===== config.mk =====
export PLATFORM = asap7
export DESIGN_NAME = ahb_lite_mmio_splitter
export DESIGN_NICKNAME = d
export VERILOG_FILES = /design/src/rtl/ahb_lite_mmio_splitter.sv
export SDC_FILE = /design/constraint.sdc
export NUM_CORES = 1
export LEC_CHECK = 0
export ABC_CLOCK_PERIOD_IN_PS = 180
export BUFFER_PORTS_ARGS = -buffer_cell BUFx2_ASAP7_75t_R
export CAP_MARGIN = 25
export CORE_MARGIN = 1.5
export CORE_UTILIZATION = 23
export CORNER = BC
export CTS_BUF_LIST = BUFx8_ASAP7_75t_R BUFx16f_ASAP7_75t_R
export DETAILED_ROUTE_END_ITERATION = 12
export HOLD_SLACK_MARGIN = 6.0
export PLACE_DENSITY = 0.82
export SYNTH_ARGS = -nofsm -noshare
export SYNTH_HDL_FRONTEND = slang
export SYNTH_SLANG_ARGS = --single-unit
export TNS_END_PERCENT = 100

===== constraint.sdc =====
# times in ps, capacitances in fF
create_clock -name HCLK -period 180 [get_ports HCLK]
set_input_delay 27 -clock HCLK [delete_from_list [all_inputs] [get_ports HCLK]]
set_output_delay 27 -clock HCLK [all_outputs]
set_load 0.5 [all_outputs]

===== src/rtl/ahb_lite_mmio_splitter.sv =====
// ahb_lite_mmio_splitter: AHB-Lite 1-to-N splitter for the processor MMIO port.
// Base/mask address decode (lowest index wins on overlap), data-phase tracking,
// read-data/response mux, internal default slave answering unmapped accesses with
// a two-cycle ERROR, and a saturating decode-error counter.
// Optional feature macro: AHB_TIMEOUT_EN. When defined, a slave that stalls for
// TIMEOUT_CYCLES consecutive cycles is abandoned, the master gets an ERROR pair,
// and TIMEOUT_FLAG sets (sticky until HRESET).
module ahb_lite_mmio_splitter #(
  parameter int unsigned                   NUM_SLAVES     = 4,
  parameter int unsigned                   ADDR_W         = 32,
  parameter int unsigned                   DATA_W         = 32,
  parameter logic [NUM_SLAVES*ADDR_W-1:0]  SLV_BASE       = '0,
  parameter logic [NUM_SLAVES*ADDR_W-1:0]  SLV_MASK       = {NUM_SLAVES{ADDR_W'(32'hFFFF_F000)}},
  parameter int unsigned                   ERR_CNT_W      = 8,
  parameter int unsigned                   TIMEOUT_CYCLES = 256
) (
  input  logic                         HCLK,
  input  logic                         HRESET,
  // Master side
  input  logic                         HSEL_M0,
  input  logic [ADDR_W-1:0]            HADDR_M0,
  input  logic [1:0]                   HTRANS_M0,
  input  logic                         HWRITE_M0,
  input  logic [2:0]                   HSIZE_M0,
  input  logic [2:0]                   HBURST_M0,
  input  logic [3:0]                   HPROT_M0,
  input  logic                         HMASTLOCK_M0,
  input  logic [DATA_W-1:0]            HWDATA_M0,
  output logic [DATA_W-1:0]            HRDATA_M0,
  output logic                         HREADY_M0,
  output logic                         HRESP_M0,
  // Slave side
  output logic [NUM_SLAVES-1:0]        HSEL_S,
  output logic [ADDR_W-1:0]            HADDR_S,
  output logic [1:0]                   HTRANS_S,
  output logic                         HWRITE_S,
  output logic [2:0]                   HSIZE_S,
  output logic [2:0]                   HBURST_S,
  output logic [3:0]                   HPROT_S,
  output logic                         HMASTLOCK_S,
  output logic [DATA_W-1:0]            HWDATA_S,
  output logic                         HREADYIN_S,
  input  logic [NUM_SLAVES*DATA_W-1:0] HRDATA_S,
  input  logic [NUM_SLAVES-1:0]        HREADYOUT_S,
  input  logic [NUM_SLAVES-1:0]        HRESP_S,
  // Status
  output logic [ERR_CNT_W-1:0]         DECODE_ERR_CNT,
  output logic                         TIMEOUT_FLAG
);

  localparam int unsigned SelW = (NUM_SLAVES > 1) ? $clog2(NUM_SLAVES) : 1;

  typedef enum logic [1:0] {StIdle, StSlv, StErr1, StErr2} state_e;

  state_e                 state_q, state_d;
  logic [SelW-1:0]        sel_q, sel_d;
  logic [ERR_CNT_W-1:0]   err_cnt_q, err_cnt_d;

  logic                   hit_any;
  logic [SelW-1:0]        hit_idx;
  logic                   addr_valid;
  logic                   tmo_hit;

  // Broadcast address/control/write data to every slave
  assign HADDR_S     = HADDR_M0;
  assign HTRANS_S    = HTRANS_M0;
  assign HWRITE_S    = HWRITE_M0;
  assign HSIZE_S     = HSIZE_M0;
  assign HBURST_S    = HBURST_M0;
  assign HPROT_S     = HPROT_M0;
  assign HMASTLOCK_S = HMASTLOCK_M0;
  assign HWDATA_S    = HWDATA_M0;
  assign HREADYIN_S  = HREADY_M0;

  assign DECODE_ERR_CNT = err_cnt_q;

  // Priority decode: scan downwards so the lowest matching index is the one kept
  always_comb begin
    hit_any = 1'b0;
    hit_idx = '0;
    for (int i = int'(NUM_SLAVES) - 1; i >= 0; i--) begin
      if ((HADDR_M0 & SLV_MASK[i*ADDR_W +: ADDR_W]) == SLV_BASE[i*ADDR_W +: ADDR_W]) begin
        hit_any = 1'b1;
        hit_idx = SelW'(i);
      end
    end
  end

  // One-hot slave select; independent of HTRANS, suppressed during reset
  always_comb begin
    HSEL_S = '0;
    if (!HRESET && HSEL_M0 && hit_any) begin
      HSEL_S[hit_idx] = 1'b1;
    end
  end

  // Master-facing response mux driven by the data-phase state
  always_comb begin
    HREADY_M0 = 1'b1;
    HRESP_M0  = 1'b0;
    HRDATA_M0 = '0;
    unique case (state_q)
      StSlv: begin
        HREADY_M0 = HREADYOUT_S[sel_q];
        HRESP_M0  = HRESP_S[sel_q];
        HRDATA_M0 = HRDATA_S[int'(sel_q)*DATA_W +: DATA_W];
      end
      StErr1: begin
        HREADY_M0 = 1'b0;
        HRESP_M0  = 1'b1;
      end
      StErr2: begin
        HREADY_M0 = 1'b1;
        HRESP_M0  = 1'b1;
      end
      default: begin
        HREADY_M0 = 1'b1;
        HRESP_M0  = 1'b0;
      end
    endcase
  end

  assign addr_valid = HSEL_M0 & HTRANS_M0[1] & HREADY_M0;

`ifdef AHB_TIMEOUT_EN
  localparam int unsigned TmoW = $clog2(TIMEOUT_CYCLES + 1);

  logic [TmoW-1:0] tmo_cnt_q, tmo_cnt_d;
  logic            tmo_flag_q, tmo_flag_d;
  logic            stalled;

  // Count consecutive stalled slave cycles; fire on the TIMEOUT_CYCLES-th one
  always_comb begin
    stalled    = (state_q == StSlv) && !HREADYOUT_S[sel_q];
    tmo_hit    = stalled && (tmo_cnt_q == TmoW'(TIMEOUT_CYCLES - 1));
    tmo_cnt_d  = (stalled && !tmo_hit) ? tmo_cnt_q + 1'b1 : '0;
    tmo_flag_d = tmo_flag_q | tmo_hit;
  end

  // Timeout counter and sticky flag
  always_ff @(posedge HCLK) begin
    if (HRESET) begin
      tmo_cnt_q  <= '0;
      tmo_flag_q <= 1'b0;
    end else begin
      tmo_cnt_q  <= tmo_cnt_d;
      tmo_flag_q <= tmo_flag_d;
    end
  end

  assign TIMEOUT_FLAG = tmo_flag_q;
`else
  logic unused_tmo_cfg;
  assign unused_tmo_cfg = ^TIMEOUT_CYCLES;
  assign tmo_hit        = 1'b0;
  assign TIMEOUT_FLAG   = 1'b0;
`endif

  // Data-phase next state: ERR1->ERR2 always, otherwise advance only when HREADY_M0 is high
  always_comb begin
    state_d   = state_q;
    sel_d     = sel_q;
    err_cnt_d = err_cnt_q;
    if (state_q == StErr1) begin
      state_d = StErr2;
    end else if (tmo_hit) begin
      // Abandon the stalled slave; its later outputs are no longer selected
      state_d = StErr1;
    end else if (HREADY_M0) begin
      if (addr_valid && hit_any) begin
        state_d = StSlv;
        sel_d   = hit_idx;
      end else if (addr_valid) begin
        state_d = StErr1;
        if (err_cnt_q != '1) begin
          err_cnt_d = err_cnt_q + 1'b1;
        end
      end else begin
        state_d = StIdle;
      end
    end
  end

  // Data-phase state, active slave index and decode-error counter
  always_ff @(posedge HCLK) begin
    if (HRESET) begin
      state_q   <= StIdle;
      sel_q     <= '0;
      err_cnt_q <= '0;
    end else begin
      state_q   <= state_d;
      sel_q     <= sel_d;
      err_cnt_q <= err_cnt_d;
    end
  end

endmodule


==> Word-level counts from Yosys, hierarchy flattened <==
Cells that the tools add are included.
{ "word_totals": {"ff_bits": 10, "elab_cells": 28, "inputBits": 217} }
{ "op_classes": {"eq_ne": 4, "bitwise": 4, "addsub": 1, "n_mux": 9, "n_reduce_logical": 8} }
{ "op_table": {"columns": ["operator", "n"], "rows": [
  ["$logic_not 32->1", 1],
  ["$mux 32", 1],
  ["$add 8x1->8 const B", 1],
  ["$mux 2", 4],
  ["$ne 8x8->1 const B", 1],
  ["$reduce_and 5->1", 1],
  ["$eq 2x2->1 const B", 2],
  ["$pmux 1 s2", 2],
  ["$logic_and 1x1->1", 3],
  ["$and 1x1->1", 2],
  ["$eq 2x1->1 const B", 1],
  ["$mux 1", 2],
  ["$not 1->1", 2],
  ["$reduce_bool 2->1", 1],
  ["$reduce_or 2->1", 1],
  ["$logic_not 1->1", 1]
]} }

==> Logic depth before layout (Yosys ltp) <==
Gate-level depths: netlist of the first run.
{ "depth": {"word_depth": 7, "ltp_mapped": 6} }

==> Least setup slack after synthesis of the first run <==
OpenSTA, ideal clock, no wires.
{ "synth_path": {"path_type": "flip-flop to flip-flop", "startpoint": "reg err_cnt_q[2] (netlist: DECODE_ERR_CNT[2])", "endpoint": "reg err_cnt_q[2] (netlist: DECODE_ERR_CNT[2])", "path_stages_with_launch": 6, "period_less_slack_ps": 190.6, "arrival_time_ps": 175.4, "slack_ps": -10.6, "setup_time_ps": 15.2, "t_required_ps": 164.8, "path_buffers": 0, "path_cell_list": "DFFHQNx1 -> OR5x1 -> OR4x2 -> NAND3x1 -> OR5x1 -> AND3x2"} }
{ "synth_between": {"elab_chain_cells": 2, "word_cells_on_any_way": 3} }
{ "synth_rtl": {"columns": ["element", "line_no", "text"], "rows": [
  ["from (decl)", "57", "logic [ERR_CNT_W-1:0] err_cnt_q, err_cnt_d;"],
  ["from (signal assigned)", "193", "err_cnt_q <= err_cnt_d;"],
  ["parallel branches: the longest is 2 deep, another holds $add 8x1->8", null, null]
]} }
Several ways; the timed one is not identified.
A chain may end at the register's enable or synchronous reset.

==> Final worst setup path of the first run <==
{ "layout_path": {"startpoint": "reg err_cnt_q[3] (netlist: DECODE_ERR_CNT[3])", "endpoint": "reg err_cnt_q[2] (netlist: DECODE_ERR_CNT[2])"} }
{ "layout_between": {"elab_chain_cells": 2} }
{ "layout_rtl": {"columns": ["element", "line_no", "text"], "rows": [
  ["$ne 8x8->1", "175", "if (err_cnt_q != '1) begin"],
  ["$reduce_and 5->1 (no source line)", null, null]
]} }
Every way passes these cells.

==> results of run 1 <==
-- cells in the mapped netlist --
library cell  count  share of area (%)
OA21x2            3                1.7
OR5x1             2                1.3
OR4x2             3                1.9
BUFx2            91                 36
OR3x2             1               0.55
AOI211x1          1               0.94
AND4x2            1               0.63
OR4x1             5                2.8
AND3x1           39                 18
AO31x2            2                2.5
OA211x2           2                1.3
BUFx3             1               0.47
AO21x2            1               0.55
NAND3x1           1               0.86
AND5x1            2                1.3
AND3x2            3                1.7
NOR2x1            3                1.4
DFFHQNx1         10                 16
INVx2             1               0.31
INVx1            12                2.8
NAND2x1           3                1.4
OR3x1             3                1.4
AO21x1            6                2.8
NOR3x1            1               0.86
TIELOx1           1               0.24
AND4x1            1               0.55
-- timing repair --
action / 4_1_cts / 5_1_grt
gates resized for setup: 4 / 2
endpoints found under the hold margin: 0 / 0
endpoints found under the setup margin: 35 / 19
pin swaps: 1 / 1
setup buffers: 1 / 2
-- metal layers --
metal / global-route usage, % / share of wire [%] / vias up
M1: - / - / 691
M3: 8.328 / 36 / 184
M4: 2.622 / 16 / 124
M7: 0 / 0 / -
M5: 3.251 / 11 / 26
M6: 0.9880 / 1.6 / 0
M2: 10.90 / 36 / 840
-- stage by stage --
| step | hold slack (ps) | TNS (ps) |
|---|---|---|
| 2_1_floorplan | 22.26 | -20.64 |
| 6_report | 6.418 | 0 |
| 4_1_cts | 6.498 | 0 |
| 3_3_place_gp | 40.29 | -26.73 |
| 5_1_grt | 6.667 | 0 |
| 3_5_place_dp | 40.39 | -27.91 |
-- power groups by stage --
stage	Sequential (mW)	Combinational [mW]	Clock, mW
CTS	0.0897	0.105	0.106
finish	0.0896	0.105	0.106
global route	0.0896	0.111	0.110
global placement	0.0915	0.102	0
floorplan	0.0914	0.0785	0
detailed placement	0.0916	0.103	0
-- sequential cells by signal, summed over array words and instances (netlist names) --
signal          flops
DECODE_ERR_CNT      8
state_q             2
-- worst max-delay path, cell delays in order, from the launching register on --
cell	delay, ps
DFFHQNx1	37
OR5x1	38
OR4x2	38
NAND3x1	16
OR5x1	17
AND3x2	20
-- layout by cell type, fill, tap and decap left out, drive strengths merged --
cell    synthesis  routed
AND3           42      42
AND4            2       2
AND5            2       2
AO21            7       7
AO31            2       2
AOI211          1       1
BUF            92     141
DFFHQN         10      10
INV            13      13
NAND2           3       3
NAND3           1       1
NOR2            3       3
NOR3            1       1
OA21            3       3
OA211           2       2
OR3             4       4
OR4             8       8
OR5             2       2
TIELO           1       4
-- layout make-up --
class | count | area [µm²]
flip-flops and latches | 10 | 2.916
multi-input cells | 83 | 8.486
inverters | 13 | 0.5832
tie cells | 4 | 0.1750
well taps | 64 | 1.866
fillers | 368 | 52.46
clock buffers | 3 | 0.5249
repair buffers | 138 | 10.44
-- worst max-delay path by stage --
stage | start | end | slack (ps) | depth (start not counted)
after floorplan | DECODE_ERR_CNT[1] | DECODE_ERR_CNT[2] | -6 | 5
after global placement | HADDR_M0[16] | state_q[1] | -8 | 7
after detailed placement | HADDR_M0[16] | state_q[1] | -8 | 7
after CTS | state_q[1] | HREADYIN_S | 0.4 | 3
after global routing | DECODE_ERR_CNT[1] | DECODE_ERR_CNT[2] | 0.2 | 5
final | DECODE_ERR_CNT[3] | DECODE_ERR_CNT[2] | 4 | 5
-- logic make-up after synthesis --
kind of cell / count (synthesis)
compound gates: 15
buf+inv: 105
flops: 10
other cells: 1
simple gates: 68
==> impl_metrics.tcl, run 1 <==
set metrics [dict create \
    synth_compound_area_share_pct 9.748 \
    via_count 1865 \
    fin_ws_ps 4.385 \
    dieArea_um2 143.5 \
    cts_tree "done" \
    ios 343 \
    p_leak_nw 16.85 \
    area_growth_syn_to_layout_pct 34.75 \
    grt_start_max_net_pins 35 \
    syn_area_um2 18.55 \
    power.density_nw_per_um2 12000 \
    numPortBuffers 122 \
    start_util_pct 23.95 \
    routed-wl-m3_um 227 \
    ys_seq_area_share_pct 15.72 \
    cts.htree.levels 1 \
    slew_viol_final 0 \
    grt_pass1_wl_um 983 \
    status "finished, final reports clean" \
    setup-violations-final 0 \
    critPathLaunchType "flip-flop" \
    yosys.area_share.simple_pct 34.91 \
    hold_buffers 0 \
    drc 0 \
    track_usage_pct 5.165 \
    setup.worst_path.end_class "flip-flop" \
    clkPwrFrac_pct 35.2 \
    core_um2 77.45 \
    ir_drop_mv 3.568 \
    drt-wirelength-per-cell_um 2.016 \
    clock-skew-final_ps 0.6654 \
    avgViaCountPerCell 5.921 \
    switching_share_pct 25.22 \
    hold_depth 2 \
    yosysWarningCount 1 \
    first_global_vias 1751 \
    hp-class "input pin to flip-flop" \
    p_total_mw 0.2998 \
    holdPathEnd "DECODE_ERR_CNT[6]" \
    routed_wl_um 635 \
    root_buffer "BUFx8" \
    grt.overflow.total 0 \
    gp_congestion 0.5197 \
    path_class "flip-flop to flip-flop" \
    synth.distinct_cells 26 \
    synth_fa_ha_area_share_pct 0 \
    p_sw_mw 0.07559 \
    power.internal_mw 0.2242 \
    cts.sinks 10 \
    wl_m2_um 227 \
    die_y_um 11.98 \
    ff2ff_path_depth 5 \
    cts_made_buffers 3 \
    avgSynthCellArea_um2 0.09320 \
    hold_violations 0 \
    netlist_instances 199 \
    finalCriticalPeriod_ps 175.6 \
    worst_slew_pin_slew_ps 46.86 \
    cp.required_ps 203 \
    post-route-cell-area_um2 24.99 \
    clock_latency_ps 32 \
    r2r_end "DECODE_ERR_CNT[2]" \
    drv_cap 0 \
    rsz0062_at_grt "false" \
    detailed_place_hpwl_um 554.6 \
    hp-start "HRESET" \
    antennaDiodeCount 0 \
    rows 32 \
    period_share_pct 97.56 \
    firstDrtPassIters 3 \
    pre_cts_ws_ps -8.164 \
    clockBufferDepth 2 \
    synth-xor-area-share_pct 0 \
    route.m4.wl_um 100 \
    seq_power_share_pct 29.9 \
    synth_comb_area_leader "buffers and inverters" \
    cp.arrival_ps 199 \
    drtAntennaViolNets 0 \
    r2r_start "DECODE_ERR_CNT[3]" \
    fmax_mhz 5694 \
    ys_ff_latch 10 \
    drt_iter0_markers 18 \
    final_cells 315 \
    drive_gt1_share_pct 64.14 \
    die_x_um 11.98 \
    placement.cell_area_um2 24.09 \
    path_max_fanout 4 \
    utilization_pct 32.27 \
    power_frac_comb_pct 34.9 \
    nets 470 \
    slew_headroom_pct 85.36 \
    placed_cells 309 \
    clk_transition_reported_paths_ps 8 \
    reg2reg_slack_ps 4 \
]
(Power assumes the default switching activity.)
==> run 2: changes to the inputs <==
- PLACE_DENSITY: 0.82 -> 0.8
==> run 2 against run 1 <==
Count of clock-buffer cells in the layout up 1. Sequential share of layout area about the same. Core utilization about the same. Clock power up 26%. Critical path depth unchanged. Worst setup slack worse by 1.0 ps. Sequential power about the same. Critical path type unchanged.
==> impl_metrics.tcl, run 2 (synthesized netlist as in run 1, its figures left out) <==
set metrics [dict create \
    status "finished, final reports clean" \
    rsz0062_at_grt "true" \
    tns_ps 0 \
    path_class "flip-flop to flip-flop" \
    placed_cells 307 \
    wl_m2_um 224 \
    period_share_pct 98.13 \
    avgViaCountPerCell 5.879 \
    nFillCells 370 \
    largest_reg_flops 8 \
    gp_congestion 0.5335 \
    dieArea_um2 143.5 \
    path_max_fanout 4 \
    route.m4.wl_um 101 \
    routed-wl-m3_um 222 \
    cts.htree.levels 1 \
    cts_tree "done" \
    core_um2 77.45 \
    track_usage_pct 5.027 \
    critPathLaunchType "flip-flop" \
    hold_ws_ps 6.595 \
    firstDrtPassIters 4 \
    clockBufferDepth 2 \
    root_buffer "BUFx8" \
    reg2reg_slack_ps 3 \
    detailed_place_hpwl_um 546.8 \
    p_total_mw 0.3294 \
    layout_commonest_cell "BUFx2" \
    drc 0 \
    cts_made_buffers 3 \
    hp-class "input pin to flip-flop" \
    slew_headroom_pct 85.11 \
    clock-skew-final_ps 0.7925 \
    ios 343 \
    placement.cell_area_um2 23.91 \
    p_leak_nw 16.77 \
    hold_violations 0 \
    ir_drop_mv 2.840 \
    routed_wl_um 626 \
    via_count 1840 \
    start_util_pct 23.95 \
    final_cell_mix "BUFx2, AND3x1, INVx1" \
    drive_gt1_share_pct 63.86 \
    power.density_nw_per_um2 13170 \
    antennaDiodeCount 0 \
    cp.required_ps 208 \
    die_x_um 11.98 \
    clk_transition_reported_paths_ps 9 \
    setup.worst_path.end_class "flip-flop" \
    rows 32 \
    drt_iter0_markers 27 \
    drtAntennaViolNets 0 \
    worst_slew_pin_slew_ps 47.66 \
    fmax_mhz 5661 \
    grt.overflow.total 0 \
    hold_buffers 0 \
    clock_latency_ps 32 \
    cp.arrival_ps 205 \
    setup-violations-final 0 \
    finalCriticalPeriod_ps 176.6 \
    die_y_um 11.98 \
    slew_viol_final 0 \
    numPortBuffers 122 \
    drv_cap 0 \
    first_global_vias 1735 \
    post-route-cell-area_um2 25.02 \
    drt-wirelength-per-cell_um 2.000 \
    final_cells 313 \
    cts.sinks 10 \
    area_growth_syn_to_layout_pct 34.90 \
    nets 467 \
    grt_start_max_net_pins 35 \
    grt_pass1_wl_um 958 \
]
run 2: power breakdown:
group / internal [mW] / total (mW) / leakage, nW / switching [mW]
registers: 0.0878 / 0.0897 / 1.64 / 0.00196
clock network: 0.0999 / 0.134 / 0.609 / 0.0341
logic: 0.0625 / 0.106 / 14.5 / 0.0432
total: 0.250 / 0.329 / 16.8 / 0.0792
run 2: final timing paths:
path                     start           endpoint  cells past startpoint
min reg2reg  DECODE_ERR_CNT[6]  DECODE_ERR_CNT[6]                      1
max reg2reg  DECODE_ERR_CNT[1]  DECODE_ERR_CNT[4]                      5
max          DECODE_ERR_CNT[1]  DECODE_ERR_CNT[4]                      5
min                     HRESET  DECODE_ERR_CNT[6]                      2
run 2: worst max-delay path: stages, from the launching register on:
cell	delay, ps
DFFHQNx1	42
OR5x1	35
OR4x2	37
AND3x2	21
AND5x1	20
AO21x2	17
run 2: area by class of cell:
type,count,area [µm²],area share (%)
Timing Repair Buffer,135,10.29,41.14
Sequential cell,10,2.916,11.66
Multi-Input combinational cell,83,8.486,33.92
Tie cell,4,0.1750,0.6993
Clock buffer,4,0.6998,2.797
Tap cell,64,1.866,7.459
Inverter,13,0.5832,2.331
run 2: metal layers:
metal | global-route usage [%] | share of wire, % | vias to the layer above
M1 | - | - | 686
M2 | 10.56 | 36 | 801
M3 | 8.328 | 35 | 205
M4 | 2.595 | 16 | 126
M5 | 2.862 | 11 | 22
M6 | 0.9880 | 1.8 | 0
M7 | 0 | 0 | -
run 2: timing repair:
action                                  in CTS  in global routing
resized for setup                            5                  4
endpoints found under the setup margin      38                 34
setup buffers                                2                  0
pin swaps                                    4                  6
run 2: through the flow:
stage / util (%) / setup WS [ps]
detailed placement: 30.87 / -7.119
CTS: 32.12 / 2.080
global placement: 30.87 / -6.260
global route: 32.30 / -0.6221
finish: 32.30 / 3.364
floorplan: - / -6.355
